## config.mk

```make
export PLATFORM = asap7
export DESIGN_NAME = gol_grid_engine
export DESIGN_NICKNAME = d
export VERILOG_FILES = /design/src/rtl/gol_grid_engine.sv
export SDC_FILE = /design/constraint.sdc
export NUM_CORES = 1
export LEC_CHECK = 0
export ABC_AREA = 1
export CELL_PAD_IN_SITES_DETAIL_PLACEMENT = 0
export CELL_PAD_IN_SITES_GLOBAL_PLACEMENT = 2
export CORE_MARGIN = 2.5
export CORE_UTILIZATION = 38
export CORNER = WC
export CTS_BUF_LIST = BUFx2_ASAP7_75t_R
export CTS_CLUSTER_SIZE = 10
export DETAILED_ROUTE_END_ITERATION = 8
export DONT_BUFFER_PORTS = 1
export GPL_ROUTABILITY_DRIVEN = 1
export PLACE_DENSITY = 0.9
export SYNTH_ARGS = -nofsm -noshare
export SYNTH_HDL_FRONTEND = slang
export SYNTH_SLANG_ARGS = --single-unit
```

## constraint.sdc

```tcl
# times in ps, capacitances in fF
create_clock -name clk -period 2110 [get_ports clk]
set_clock_uncertainty 15 [all_clocks]
set_input_delay 422 -clock clk [delete_from_list [all_inputs] [get_ports clk]]
set_output_delay 422 -clock clk [all_outputs]
set_load 0.5 [all_outputs]
```

## src/rtl/gol_grid_engine.sv

```systemverilog
// -----------------------------------------------------------------------------
// gol_grid_engine
//   ROWS x COLS Game-of-Life array. Every cell is updated in parallel once per
//   generation. The grid is loaded row-serially. Birth/survive rules are
//   programmable. Generations are advanced either by a single-step pulse or by
//   a free-run level. The block reports a generation counter, a registered
//   population count, and stable/extinct status.
//
//   Optional feature macro: GOL_TORUS_EN
//     defined   : toroidal grid (edges wrap around)
//     undefined : dead border (cells beyond the edges count as 0)
//
// Ports
//   clk, rst_n          clock, asynchronous active-low reset
//   load_start          pulse: begin (or restart) a row-serial load at row 0
//   load_valid/load_row row data for the current row pointer; bit c = column c
//   load_ready          high while in LOAD
//   step_req            pulse: compute one generation
//   run                 level: compute one generation every cycle
//   halt_on_stable      free-run stops advancing once stable is set
//   birth_mask          bit n: dead cell with n live neighbours is born
//   survive_mask        bit n: live cell with n live neighbours survives
//   grid                cell (r,c) at bit r*COLS+c
//   gen_count           generations since last load (saturating)
//   alive_count         popcount of grid (registered alongside grid)
//   step_done           1-cycle pulse in the cycle a new generation appears
//   stable              the last generation produced no change
//   extinct             alive_count == 0
//   o_dbg_state         current FSM state (0 = IDLE, 1 = LOAD)
//
// Handshake: a load row is accepted on any rising edge where the block is in
//   LOAD (load_ready=1) and load_valid=1, unless load_start is also high at
//   that edge; load_start then takes priority and rewinds the row pointer.
// -----------------------------------------------------------------------------
module gol_grid_engine #(
    parameter int ROWS  = 8,
    parameter int COLS  = 8,
    parameter int GEN_W = 16
) (
    input  logic                             clk,
    input  logic                             rst_n,
    input  logic                             load_start,
    input  logic                             load_valid,
    input  logic [COLS-1:0]                  load_row,
    output logic                             load_ready,
    input  logic                             step_req,
    input  logic                             run,
    input  logic                             halt_on_stable,
    input  logic [8:0]                       birth_mask,
    input  logic [8:0]                       survive_mask,
    output logic [ROWS*COLS-1:0]             grid,
    output logic [GEN_W-1:0]                 gen_count,
    output logic [$clog2(ROWS*COLS+1)-1:0]   alive_count,
    output logic                             step_done,
    output logic                             stable,
    output logic                             extinct,
    output logic                             o_dbg_state
);

    localparam int N   = ROWS * COLS;
    localparam int AW  = $clog2(N + 1);
    localparam int RPW = $clog2(ROWS);

    typedef enum logic {
        S_IDLE = 1'b0,
        S_LOAD = 1'b1
    } state_t;

    state_t           r_state, w_state_d;
    logic [RPW-1:0]   r_row_ptr, w_ptr_d;
    logic [N-1:0]     r_grid, w_grid_d, w_next, w_load_grid;
    logic [GEN_W-1:0] r_gen;
    logic [AW-1:0]    r_alive;
    logic             r_step_done, r_stable, r_extinct;
    logic             w_do_step, w_load_done;
    logic [AW-1:0]    w_psum [0:N];

    // Next-generation compute: one neighbour counter and rule lookup per cell.
    // Neighbour indices are elaboration-time constants; in the dead-border build
    // out-of-grid neighbours are forced to 0 instead of wrapping.
    for (genvar r = 0; r < ROWS; r++) begin : g_row
        for (genvar c = 0; c < COLS; c++) begin : g_col
            localparam int RU = (r == 0)      ? ROWS - 1 : r - 1;
            localparam int RD = (r == ROWS-1) ? 0        : r + 1;
            localparam int CL = (c == 0)      ? COLS - 1 : c - 1;
            localparam int CR = (c == COLS-1) ? 0        : c + 1;
`ifdef GOL_TORUS_EN
            localparam bit VU = 1'b1;
            localparam bit VD = 1'b1;
            localparam bit VL = 1'b1;
            localparam bit VR = 1'b1;
`else
            localparam bit VU = (r != 0);
            localparam bit VD = (r != ROWS-1);
            localparam bit VL = (c != 0);
            localparam bit VR = (c != COLS-1);
`endif
            logic [7:0] w_nb;
            logic [3:0] w_n;
            assign w_nb[0] = (VU && VL) ? r_grid[RU*COLS+CL] : 1'b0;
            assign w_nb[1] =  VU        ? r_grid[RU*COLS+c]  : 1'b0;
            assign w_nb[2] = (VU && VR) ? r_grid[RU*COLS+CR] : 1'b0;
            assign w_nb[3] =  VL        ? r_grid[r*COLS+CL]  : 1'b0;
            assign w_nb[4] =  VR        ? r_grid[r*COLS+CR]  : 1'b0;
            assign w_nb[5] = (VD && VL) ? r_grid[RD*COLS+CL] : 1'b0;
            assign w_nb[6] =  VD        ? r_grid[RD*COLS+c]  : 1'b0;
            assign w_nb[7] = (VD && VR) ? r_grid[RD*COLS+CR] : 1'b0;
            assign w_n = {3'b000, w_nb[0]} + {3'b000, w_nb[1]} + {3'b000, w_nb[2]}
                       + {3'b000, w_nb[3]} + {3'b000, w_nb[4]} + {3'b000, w_nb[5]}
                       + {3'b000, w_nb[6]} + {3'b000, w_nb[7]};
            assign w_next[r*COLS+c] = r_grid[r*COLS+c] ? survive_mask[w_n] : birth_mask[w_n];

            // Grid image with the row at the load pointer replaced by load_row.
            if (c == 0) begin : g_load
                assign w_load_grid[r*COLS +: COLS] =
                    (r_row_ptr == RPW'(r)) ? load_row : r_grid[r*COLS +: COLS];
            end
        end
    end

    // Population count of the value about to be registered into the grid.
    assign w_psum[0] = '0;
    for (genvar i = 0; i < N; i++) begin : g_pop
        assign w_psum[i+1] = w_psum[i] + AW'(w_grid_d[i]);
    end

    always_comb begin
        w_state_d   = r_state;
        w_ptr_d     = r_row_ptr;
        w_grid_d    = r_grid;
        w_do_step   = 1'b0;
        w_load_done = 1'b0;
        case (r_state)
            S_IDLE: begin
                if (load_start) begin
                    w_state_d = S_LOAD;
                    w_ptr_d   = '0;
                end else if (step_req || (run && !(halt_on_stable && r_stable))) begin
                    w_do_step = 1'b1;
                    w_grid_d  = w_next;
                end
            end
            S_LOAD: begin
                if (load_start) begin
                    w_ptr_d = '0;
                end else if (load_valid) begin
                    w_grid_d = w_load_grid;
                    if (r_row_ptr == RPW'(ROWS - 1)) begin
                        w_state_d   = S_IDLE;
                        w_ptr_d     = '0;
                        w_load_done = 1'b1;
                    end else begin
                        w_ptr_d = r_row_ptr + RPW'(1);
                    end
                end
            end
            default: begin
                w_state_d = S_IDLE;
                w_ptr_d   = '0;
            end
        endcase
    end

    always_ff @(posedge clk or negedge rst_n) begin
        if (!rst_n) begin
            r_state     <= S_IDLE;
            r_row_ptr   <= '0;
            r_grid      <= '0;
            r_gen       <= '0;
            r_alive     <= '0;
            r_step_done <= 1'b0;
            r_stable    <= 1'b0;
            r_extinct   <= 1'b1;
        end else begin
            r_state     <= w_state_d;
            r_row_ptr   <= w_ptr_d;
            r_grid      <= w_grid_d;
            r_step_done <= w_do_step;
            if (w_do_step) begin
                if (r_gen != '1) begin
                    r_gen <= r_gen + GEN_W'(1);
                end
                r_stable  <= (w_next == r_grid);
                r_alive   <= w_psum[N];
                r_extinct <= (w_psum[N] == '0);
            end else if (w_load_done) begin
                r_gen     <= '0;
                r_stable  <= 1'b0;
                r_alive   <= w_psum[N];
                r_extinct <= (w_psum[N] == '0);
            end
        end
    end

    assign load_ready  = (r_state == S_LOAD);
    assign grid        = r_grid;
    assign gen_count   = r_gen;
    assign alive_count = r_alive;
    assign step_done   = r_step_done;
    assign stable      = r_stable;
    assign extinct     = r_extinct;
    assign o_dbg_state = r_state;

endmodule

```

==> results of run 1 <==
layout make-up:
type | instances | area [um2]
Clock buffer | 10 | 0.7290
Clock inverter | 5 | 0.4520
Fill cell | 5719 | 647.0
Inverter | 554 | 24.93
Multi-Input combinational cell | 3006 | 342.5
Sequential cell | 94 | 35.63
Tap cell | 306 | 8.923
Tie cell | 94 | 4.112
Timing Repair Buffer | 347 | 27.92
logic make-up (layout without fill, tap and decap cells):
logic type,after synthesis,after routing
AOI/OAI and AO/OA,1216,1216
adders and majority gates,237,237
DFF,94,94
xor gates and xnor gates,162,162
buffers and inverters,788,916
and+or+nand+nor,1391,1391
other,1,94
metal layers:
layer	vias up	track usage (%)	wire, um
M7	-	0	0
M4	391	4.825	2619
M1	12400	-	-
M3	3462	25.85	7617
M6	2	0	24
M2	20750	25.59	4549
M5	20	2.897	598
flip-flops by register name (all words and copies together), names as in the netlist:
signal,count
stable,1
extinct,1
load_ready,1
r_row_ptr,3
gen_count,16
grid,64
alive_count,7
step_done,1
worst max-delay path, delay by kind of cell (launching register included):
family | cells | cell delay (ps)
buffers and inverters | 11 | 427
AO/OA/AOI/OAI | 6 | 239
AND/OR/NAND/NOR | 4 | 127
adder cells (fa/ha/maj) | 13 | 1104
flip-flops | 1 | 138
XOR/XNOR | 1 | 59
how the worst max path moves through the flow:
stage | cells after the start | slack, ps | end | start
final | 35 | -39 | extinct | grid[52]
after detailed placement | 39 | -63 | extinct | grid[34]
after floorplan | 39 | -36 | extinct | grid[37]
after global placement | 39 | -55 | extinct | grid[34]
after global routing | 42 | -79 | extinct | grid[18]
after CTS | 40 | -10 | extinct | grid[42]
layout by cell type (no fill, tap or decap), types with 3 or more instances in the layout:
master and instances:
NAND2x1 553, INVx1 517, NOR2x1 503, OAI21x1 366
BUFx2 285, AO21x1 264, FAx1 235, AOI21x1 234
OA21x2 168, AND2x2 109, XOR2x2 109, DFFASRHQNx1 94
TIEHIx1 94, AOI211x1 90, NAND3x1 59, XNOR2x2 52
AND3x1 49, OR3x1 46, BUFx3 40, INVx2 29
OA211x2 22, BUFx6f 22, NOR3x1 17, AO32x1 15
AOI22x1 15, AO221x1 14, OAI22x1 14, NAND2x2 13
OR2x2 11, NOR2x2 10, BUFx5 9, INVx3 8
AND4x1 8, OR4x1 6, AOI221x1 6, AO22x1 3
what timing repair did:
| item | CTS | global route |
|---|---|---|
| pin swaps | 56 | 65 |
| gates cloned | 0 | 0 |
| gates resized for setup | 10 | 13 |
| hold buffers | 0 | 0 |
| setup endpoints to repair | 3 | 3 |
| setup buffers | 46 | 44 |
stage by stage:
step / setup WS, ps / cells / instance area (um2) / setup TNS, ps
3_5_place_dp: -63.27 / 4311 / 436.1 / -111.0
4_1_cts: -9.599 / 4372 / 441.3 / -9.599
3_3_place_gp: -55.02 / 4311 / 436.1 / -81.91
2_1_floorplan: -35.71 / 3982 / 424.1 / -35.71
5_1_grt: -78.77 / 4416 / 445.2 / -184.2
6_report: -39.15 / 4416 / 445.2 / -70.41
==> reports/metrics.yaml, run 1 <==
required_ps: 2191
finalWorstSetupSlack_ps: -39.15
synth_area_leader_cell: "NAND2x1"
synth_cell_types: 46
grt_first_pass_wirelength_mm: 21.27
min_period_ps: 2149
timing_hold_violations_final: 0
synth_compound_area_share_pct: 33.06
worstReg2RegEnd: "extinct"
synthArstFlopShare_pct: 100.0
dieArea_mm2: 0.001463
synth.most_common_cell: "NAND2x1"
ys_warn_count: 1
grt_usage_pct: 12.22
synth-simple-area-share_pct: 30.66
violations: "negative setup slack"
worst_path_max_delay_cell: "FAx1"
yosysSeqAreaShare_pct: 8.483
synth-main-ff-cell: "DFFASRHQNx1"
reg2reg_from: "grid[52]"
first_iter_violations: 841
rows: 122
cap_violations: 0
grt.overflow.total: 0
avgSynthCellArea_um2: 0.1080
worstMarginPinSlew_ps: 301.6
rrSetupSlack_ps: -39
cts-root-buf: "BUFx2"
holdPathStages: 1
syn2layout_area_growth_pct: 5.984
synth_top_area_share_pct: 11.62
clockBufferDepth: 2
reg2regPathDepth: 35
avgViaCountPerCell: 8.383
core_area_mm2: 0.001092
first_pass_iters: 4
holdPathEnd: "gen_count[5]"
cts_tree: "done"
synth_xor_area_share_pct: 6.189
crit_top_cell: "FAx1"
clock_sinks: 94
htree_num_levels: 3
drc: 0
setup_viol_count_final: 3
wl_per_cell_um: 3.489
numPortBuffers: 0
yosys_register_bits: 94
crit_path_max_fanout: 6
min-delay-start: "gen_count[5]"
chipHeight_um: 38.25
drive_gt1_share_pct: 22.02
initial_core_util_pct: 38.46
rsz0062_at_grt: "true"
relSlewSlack_pct: 5.747
ant_nets: 0
die_w_um: 38.25
grt_max_degree: 95
endpoint_kind: "flop"
finalMaxSlewViolations: 0
hpwl_mm: 11.61
min_path_type: "reg2reg"
cpPeakStageDelay_ps: 211
start_kind: "flop"
period_share_pct: 101.9
worst_setup_hold_path_clk_slew_ps: 85
hold_slack_ps: 64.82
ios: 125
synthTopCellsByCount: "558 x NAND2x1, 532 x INVx1, 505 x NOR2x1"
synth_comb_area_leader: "compound AO/OA/AOI/OAI gates"
finalNetCount: 4374
synthTopCellsByArea: "NAND2x1 12%, FAx1 11%, NOR2x1 11%, OAI21x1 10%, DFFASRHQNx1 8.5%"
clock.fmax_ghz: 0.4653
synthAdderAreaFrac_pct: 11.48
num_antenna_cells: 0
status: "finished with violations"
netlist_area_um2: 420.0
utilization_pct: 40.76
vias: 37020
wl_mm: 15.41
cts_inserted_buffers: 9
gp_congestion: 0.6405
grt_pass1_vias: 31180
synthCells: 3889
criticalPathCategory: "reg2reg"
arrival_ps: 2230
clock_latency_ps: 133
Power of run 1 is left out: the tool's default activity adds up to more than one toggle a clock period on the data nets, which glitch-free logic cannot reach.
==> run 2, diff against run 1 <==
--- a/config.mk
+++ b/config.mk
@@ -9,7 +9,7 @@
 export CELL_PAD_IN_SITES_DETAIL_PLACEMENT = 0
 export CELL_PAD_IN_SITES_GLOBAL_PLACEMENT = 2
 export CORE_MARGIN = 2.5
-export CORE_UTILIZATION = 38
+export CORE_UTILIZATION = 40
 export CORNER = WC
 export CTS_BUF_LIST = BUFx2_ASAP7_75t_R
 export CTS_CLUSTER_SIZE = 10
==> constraint.sdc (replaced) <==
# times in ps, capacitances in fF
create_clock -name clk -period 2290 [get_ports clk]
set_clock_uncertainty 15 [all_clocks]
set_input_delay 458 -clock clk [delete_from_list [all_inputs] [get_ports clk]]
set_output_delay 458 -clock clk [all_outputs]
set_load 0.5 [all_outputs]
==> run 2 against run 1 <==
Net effect:
- the flow now finishes without violations
- setup slack gained 120 ps
- cell count shrank 2.9%
- critical endpoint unchanged
- worst hold slack lost 1.5 ps
- maximum frequency shrank 2.9%
- non-clock buffer count shrank 122
- sequential share of layout area grew 0.19 points
- register-to-register slack gained 120 ps
==> reports/metrics.yaml, run 2 (synthesis results as in run 1) <==
grt_pass1_vias: 30210  # -3.1%
clock.fmax_ghz: 0.4518  # -2.9%
required_ps: 2372  # +181 ps
cap_violations: 0  # unchanged
hold_buffers: 0  # unchanged
rows: 119  # -2.5%
gp_congestion: 0.6449  # +0.69%
largest_register_ffs: 64  # unchanged
final_common_cell: "NAND2x1"
finalNetCount: 4252  # -2.8%
hpwl_mm: 11.35  # -2.2%
setup_tns_ps: 0  # +70.41 ps
holdPathEnd: "gen_count[5]"
initial_core_util_pct: 40.42  # +2.0 points
grt.overflow.total: 0  # unchanged
postPlaceCellArea_um2: 428.0  # -1.8%
setup_viol_count_final: 0  # -3
clockBufferDepth: 2  # unchanged
min_path_type: "reg2reg"
cpPeakStageDelay_ps: 131  # -80 ps
grt_max_degree: 95  # unchanged
period_share_pct: 96.65  # -5.2 points
grt_first_pass_wirelength_mm: 21.06  # -1.0%
avgViaCountPerCell: 8.446  # +0.76%
finalMaxSlewViolations: 0  # unchanged
cts_tree: "done"
clock_sinks: 94  # unchanged
ant_nets: 0  # unchanged
criticalPathCategory: "reg2reg"
cts_inserted_buffers: 9  # unchanged
clock_latency_ps: 132  # about the same
start_kind: "flop"
holdPathStages: 1  # unchanged
vias: 36210  # -2.2%
dieArea_mm2: 0.001399  # -4.3%
dp_cells: 4211  # -2.3%
first_iter_violations: 816  # -3.0%
cts-root-buf: "BUFx2"
status: "finished clean"
first_pass_iters: 4  # unchanged
numPortBuffers: 0  # unchanged
num_antenna_cells: 0  # unchanged
min-delay-start: "gen_count[5]"
reg2reg_from: "grid[26]"
core_area_mm2: 0.001039  # -4.8%
ios: 125  # unchanged
relSlewSlack_pct: 4.926  # -0.82 points
wl_mm: 15.34  # -0.44%
drc: 0  # unchanged
arrival_ps: 2296  # +65 ps
worstReg2RegEnd: "extinct"
crit_top_cell: "FAx1"
worst_setup_hold_path_clk_slew_ps: 85  # about the same
rrSetupSlack_ps: 77  # +116 ps
most-common-layout-cells: "556 x NAND2x1, 516 x INVx1, 505 x NOR2x1"
worstMarginPinSlew_ps: 304.2  # +2.628 ps
endpoint_kind: "flop"
die_w_um: 37.41  # -2.2%
worst_path_max_delay_cell: "FAx1"
grt_usage_pct: 12.76  # +0.55 points
drive_gt1_share_pct: 19.48  # -2.5 points
timing_hold_violations_final: 0  # unchanged
chipHeight_um: 37.41  # -2.2%
syn2layout_area_growth_pct: 3.478
min_period_ps: 2213  # +64.18 ps
hold_slack_ps: 63.31  # -1.509 ps
wl_per_cell_um: 3.578  # +2.6%
finalInstanceArea_um2: 434.6  # -2.4%
fin_cells: 4287  # -2.9%
reg2regPathDepth: 40  # +14%
htree_num_levels: 3  # unchanged
crit_path_max_fanout: 7  # +1
## run 2: cell count changes in the layout (fill, tap and decap cells not counted), sizes merged
| cell | before | now |
|---|---|---|
| INV | 559 | 560 |
| CKINVDC | 0 | 1 |
| BUF | 357 | 234 |
## run 2: how the worst max path moves through the flow
stage	startpoint	end	slack (ps)	depth (start not counted)
finish	grid[26]	extinct	77	40
detailed placement	grid[36]	extinct	6	38
global route	grid[26]	extinct	-5	44
floorplan	grid[37]	extinct	141	39
global placement	grid[26]	extinct	6	38
CTS	grid[44]	extinct	10	36
## run 2: area by class of cell
cell class | instances | area [um2]
well taps | 298 | 8.690
fillers | 5586 | 604.6
repair buffers | 225 | 17.82
inverters | 554 | 24.93
tie cells | 94 | 4.112
clock buffers | 9 | 0.6561
multi-input cells | 3006 | 342.0
clock inverters | 7 | 0.7873
flip-flops and latches | 94 | 35.63
## run 2: timing repair
| action | 4_1_cts | 5_1_grt |
|---|---|---|
| setup endpoints to repair | 1 | 3 |
| pin swaps | 2 | 21 |
| setup buffers | 3 | 57 |
| resized for setup | 0 | 4 |
## run 2: worst max-delay path, delay by kind of cell, from the launching register on
| kind | cells | cell delay [ps] |
|---|---|---|
| and+or+nand+nor | 7 | 226 |
| xor gates and xnor gates | 2 | 121 |
| adders and majority gates | 14 | 1180 |
| DFF | 1 | 111 |
| buffers and inverters | 13 | 405 |
| AOI/OAI and AO/OA | 4 | 116 |
## run 2: routing by layer
metal / vias to the layer above / track usage [%] / wire [um]
M4: 391 / 6.431 / 2830
M6: 0 / 0.008655 / 33
M1: 12160 / - / -
M7: - / 0 / 0
M2: 20270 / 27.51 / 4675
M3: 3367 / 25.82 / 7339
M5: 26 / 2.324 / 461
## run 2: metrics by stage
step	util, %	setup WS (ps)
global route	41.82	-4.977
floorplan	-	141.5
finish	41.82	76.66
detailed placement	41.18	6.397
CTS	41.35	9.794
global placement	41.18	5.836
Power of run 2 is left out for the same reason.
==> run 3, diff against run 2 <==
--- a/config.mk
+++ b/config.mk
@@ -6,8 +6,8 @@
 export NUM_CORES = 1
 export LEC_CHECK = 0
 export ABC_AREA = 1
-export CELL_PAD_IN_SITES_DETAIL_PLACEMENT = 0
-export CELL_PAD_IN_SITES_GLOBAL_PLACEMENT = 2
+export CELL_PAD_IN_SITES_DETAIL_PLACEMENT = 1
+export CELL_PAD_IN_SITES_GLOBAL_PLACEMENT = 1
 export CORE_MARGIN = 2.5
 export CORE_UTILIZATION = 40
 export CORNER = WC
@@ -16,7 +16,7 @@
 export DETAILED_ROUTE_END_ITERATION = 8
 export DONT_BUFFER_PORTS = 1
 export GPL_ROUTABILITY_DRIVEN = 1
-export PLACE_DENSITY = 0.9
+export PLACE_DENSITY = 0.78
 export SYNTH_ARGS = -nofsm -noshare
 export SYNTH_HDL_FRONTEND = slang
 export SYNTH_SLANG_ARGS = --single-unit
==> run 3 against run 2 <==
Net effect:
- die area unchanged
- register-to-register slack gained 10 ps
- cell count increased by 0.23%
- setup slack gained 10 ps
- routed wire length rose by 1.7%
==> reports/metrics.yaml, run 3 (synthesis results as in run 1) <==
wl_per_cell_um: 3.631  # +1.5%
grt_usage_pct: 12.95  # +0.19 points
min_path_type: "reg2reg"
chipHeight_um: 37.41  # unchanged
first_pass_iters: 6  # +2
cap_violations: 0  # unchanged
holdPathStages: 1  # unchanged
die_w_um: 37.41  # unchanged
rows: 119  # unchanged
wl_m3_mm: 7.559  # +3.0%
relSlewSlack_pct: 5.016  # +0.090 points
route.m4.wl_mm: 3.085  # +9.0%
vias: 36670  # +1.3%
clock_sinks: 94  # unchanged
clock_latency_ps: 132  # about the same
gp_congestion: 0.6513  # +0.99%
worstMarginPinSlew_ps: 303.9  # -0.2885 ps
avgViaCountPerCell: 8.534  # +1.0%
clock.fmax_ghz: 0.4539  # +0.45%
grt_max_degree: 95  # unchanged
hpwl_mm: 11.67  # +2.8%
finalNetCount: 4262  # +0.24%
hold_slack_ps: 63.90  # +0.5974 ps
ant_nets: 0  # unchanged
period_share_pct: 96.22  # -0.44 points
cts_tree: "done"
largest_register_ffs: 64  # unchanged
grt_pass1_vias: 32030  # +6.0%
final_common_cell: "NAND2x1"
status: "finished clean"
worst_path_max_delay_cell: "DFFASRHQNx1"
numPortBuffers: 0  # unchanged
most-common-layout-cells: "556 x NAND2x1, 517 x INVx1, 505 x NOR2x1"
drc: 0  # unchanged
timing_hold_violations_final: 0  # unchanged
grt_first_pass_wirelength_mm: 21.57  # +2.4%
clockBufferDepth: 2  # unchanged
reg2regPathDepth: 39  # -2.5%
initial_core_util_pct: 40.42  # unchanged
dieArea_mm2: 0.001399  # unchanged
start_kind: "flop"
criticalPathCategory: "reg2reg"
first_iter_violations: 834  # +2.2%
finalMaxSlewViolations: 0  # unchanged
ios: 125  # unchanged
core_area_mm2: 0.001039  # unchanged
grt.overflow.total: 0  # unchanged
cpPeakStageDelay_ps: 134  # +2 ps
crit_path_max_fanout: 8  # +1
crit_top_cell: "FAx1"
htree_num_levels: 3  # unchanged
min_period_ps: 2203  # -9.963 ps
drive_gt1_share_pct: 19.65  # +0.18 points
worst_setup_hold_path_clk_slew_ps: 87  # +2 ps
syn2layout_area_growth_pct: 3.728
endpoint_kind: "flop"
m2_length_mm: 4.440  # -5.0%
fillerInstances: 7155  # +28%
arrival_ps: 2288  # -7 ps
cts_inserted_buffers: 9  # unchanged
wl_mm: 15.60  # +1.7%
required_ps: 2375  # +3 ps
setup_viol_count_final: 0  # unchanged
cts-root-buf: "BUFx2"
hold_buffers: 0  # unchanged
num_antenna_cells: 0  # unchanged
[run 3: final timing paths]
path	from	to	slack (ps)
min	gen_count[5]	gen_count[5]	64
min reg2reg	gen_count[5]	gen_count[5]	64
min in group asynchronous	rst_n	gen_count[0]	274
max in group asynchronous	rst_n	grid[5]	1903
max	grid[19]	extinct	87
max reg2reg	grid[19]	extinct	87
[run 3: timing repair]
| item | 4_1_cts | 5_1_grt |
|---|---|---|
| setup endpoints to repair | 1 | 3 |
| cloned | 0 | 0 |
| setup buffers | 4 | 69 |
| pin swaps | 1 | 33 |
| hold endpoints to repair | 0 | 0 |
| resized for setup | 0 | 4 |
[run 3: metrics by stage]
stage,instances,setup TNS [ps],util [%],setup slack [ps],area [um2]
after floorplan,3982,0,-,141.5,424.1
after CTS,4225,0,41.34,22.29,429.6
after global routing,4297,-3.643,41.92,-3.643,435.7
after detailed placement,4205,-4.810,41.14,-4.810,427.6
after global placement,4205,0,41.14,24.08,427.6
final,4297,0,41.92,86.63,435.7
[run 3: area by class of cell]
| cell class | instances | area [um2] | area share, % |
|---|---|---|---|
| Timing Repair Buffer | 235 | 18.53 | 4.253 |
| Tie cell | 94 | 4.112 | 0.9437 |
| Sequential cell | 94 | 35.63 | 8.179 |
| Multi-Input combinational cell | 3006 | 342.0 | 78.50 |
| Clock inverter | 7 | 1.123 | 0.2577 |
| Inverter | 554 | 24.93 | 5.722 |
| Tap cell | 298 | 8.690 | 1.994 |
| Clock buffer | 9 | 0.6561 | 0.1506 |
[run 3: layer usage]
metal	track usage, %	part of all wire, %	up-vias
M1	-	-	12180
M2	27.74	28	20570
M3	26.65	48	3550
M4	5.826	20	346
M5	2.669	3.2	16
M6	0	0.090	0
M7	0	0	-
[run 3: worst max-delay path: cells and delay by family (launching register included)]
kind,cells,cell delay [ps]
fa+ha+maj,14,1021
buf+inv,13,464
compound gates,5,201
simple gates,5,179
xor+xnor,2,154
flops,1,134
Power of run 3 is left out for the same reason.
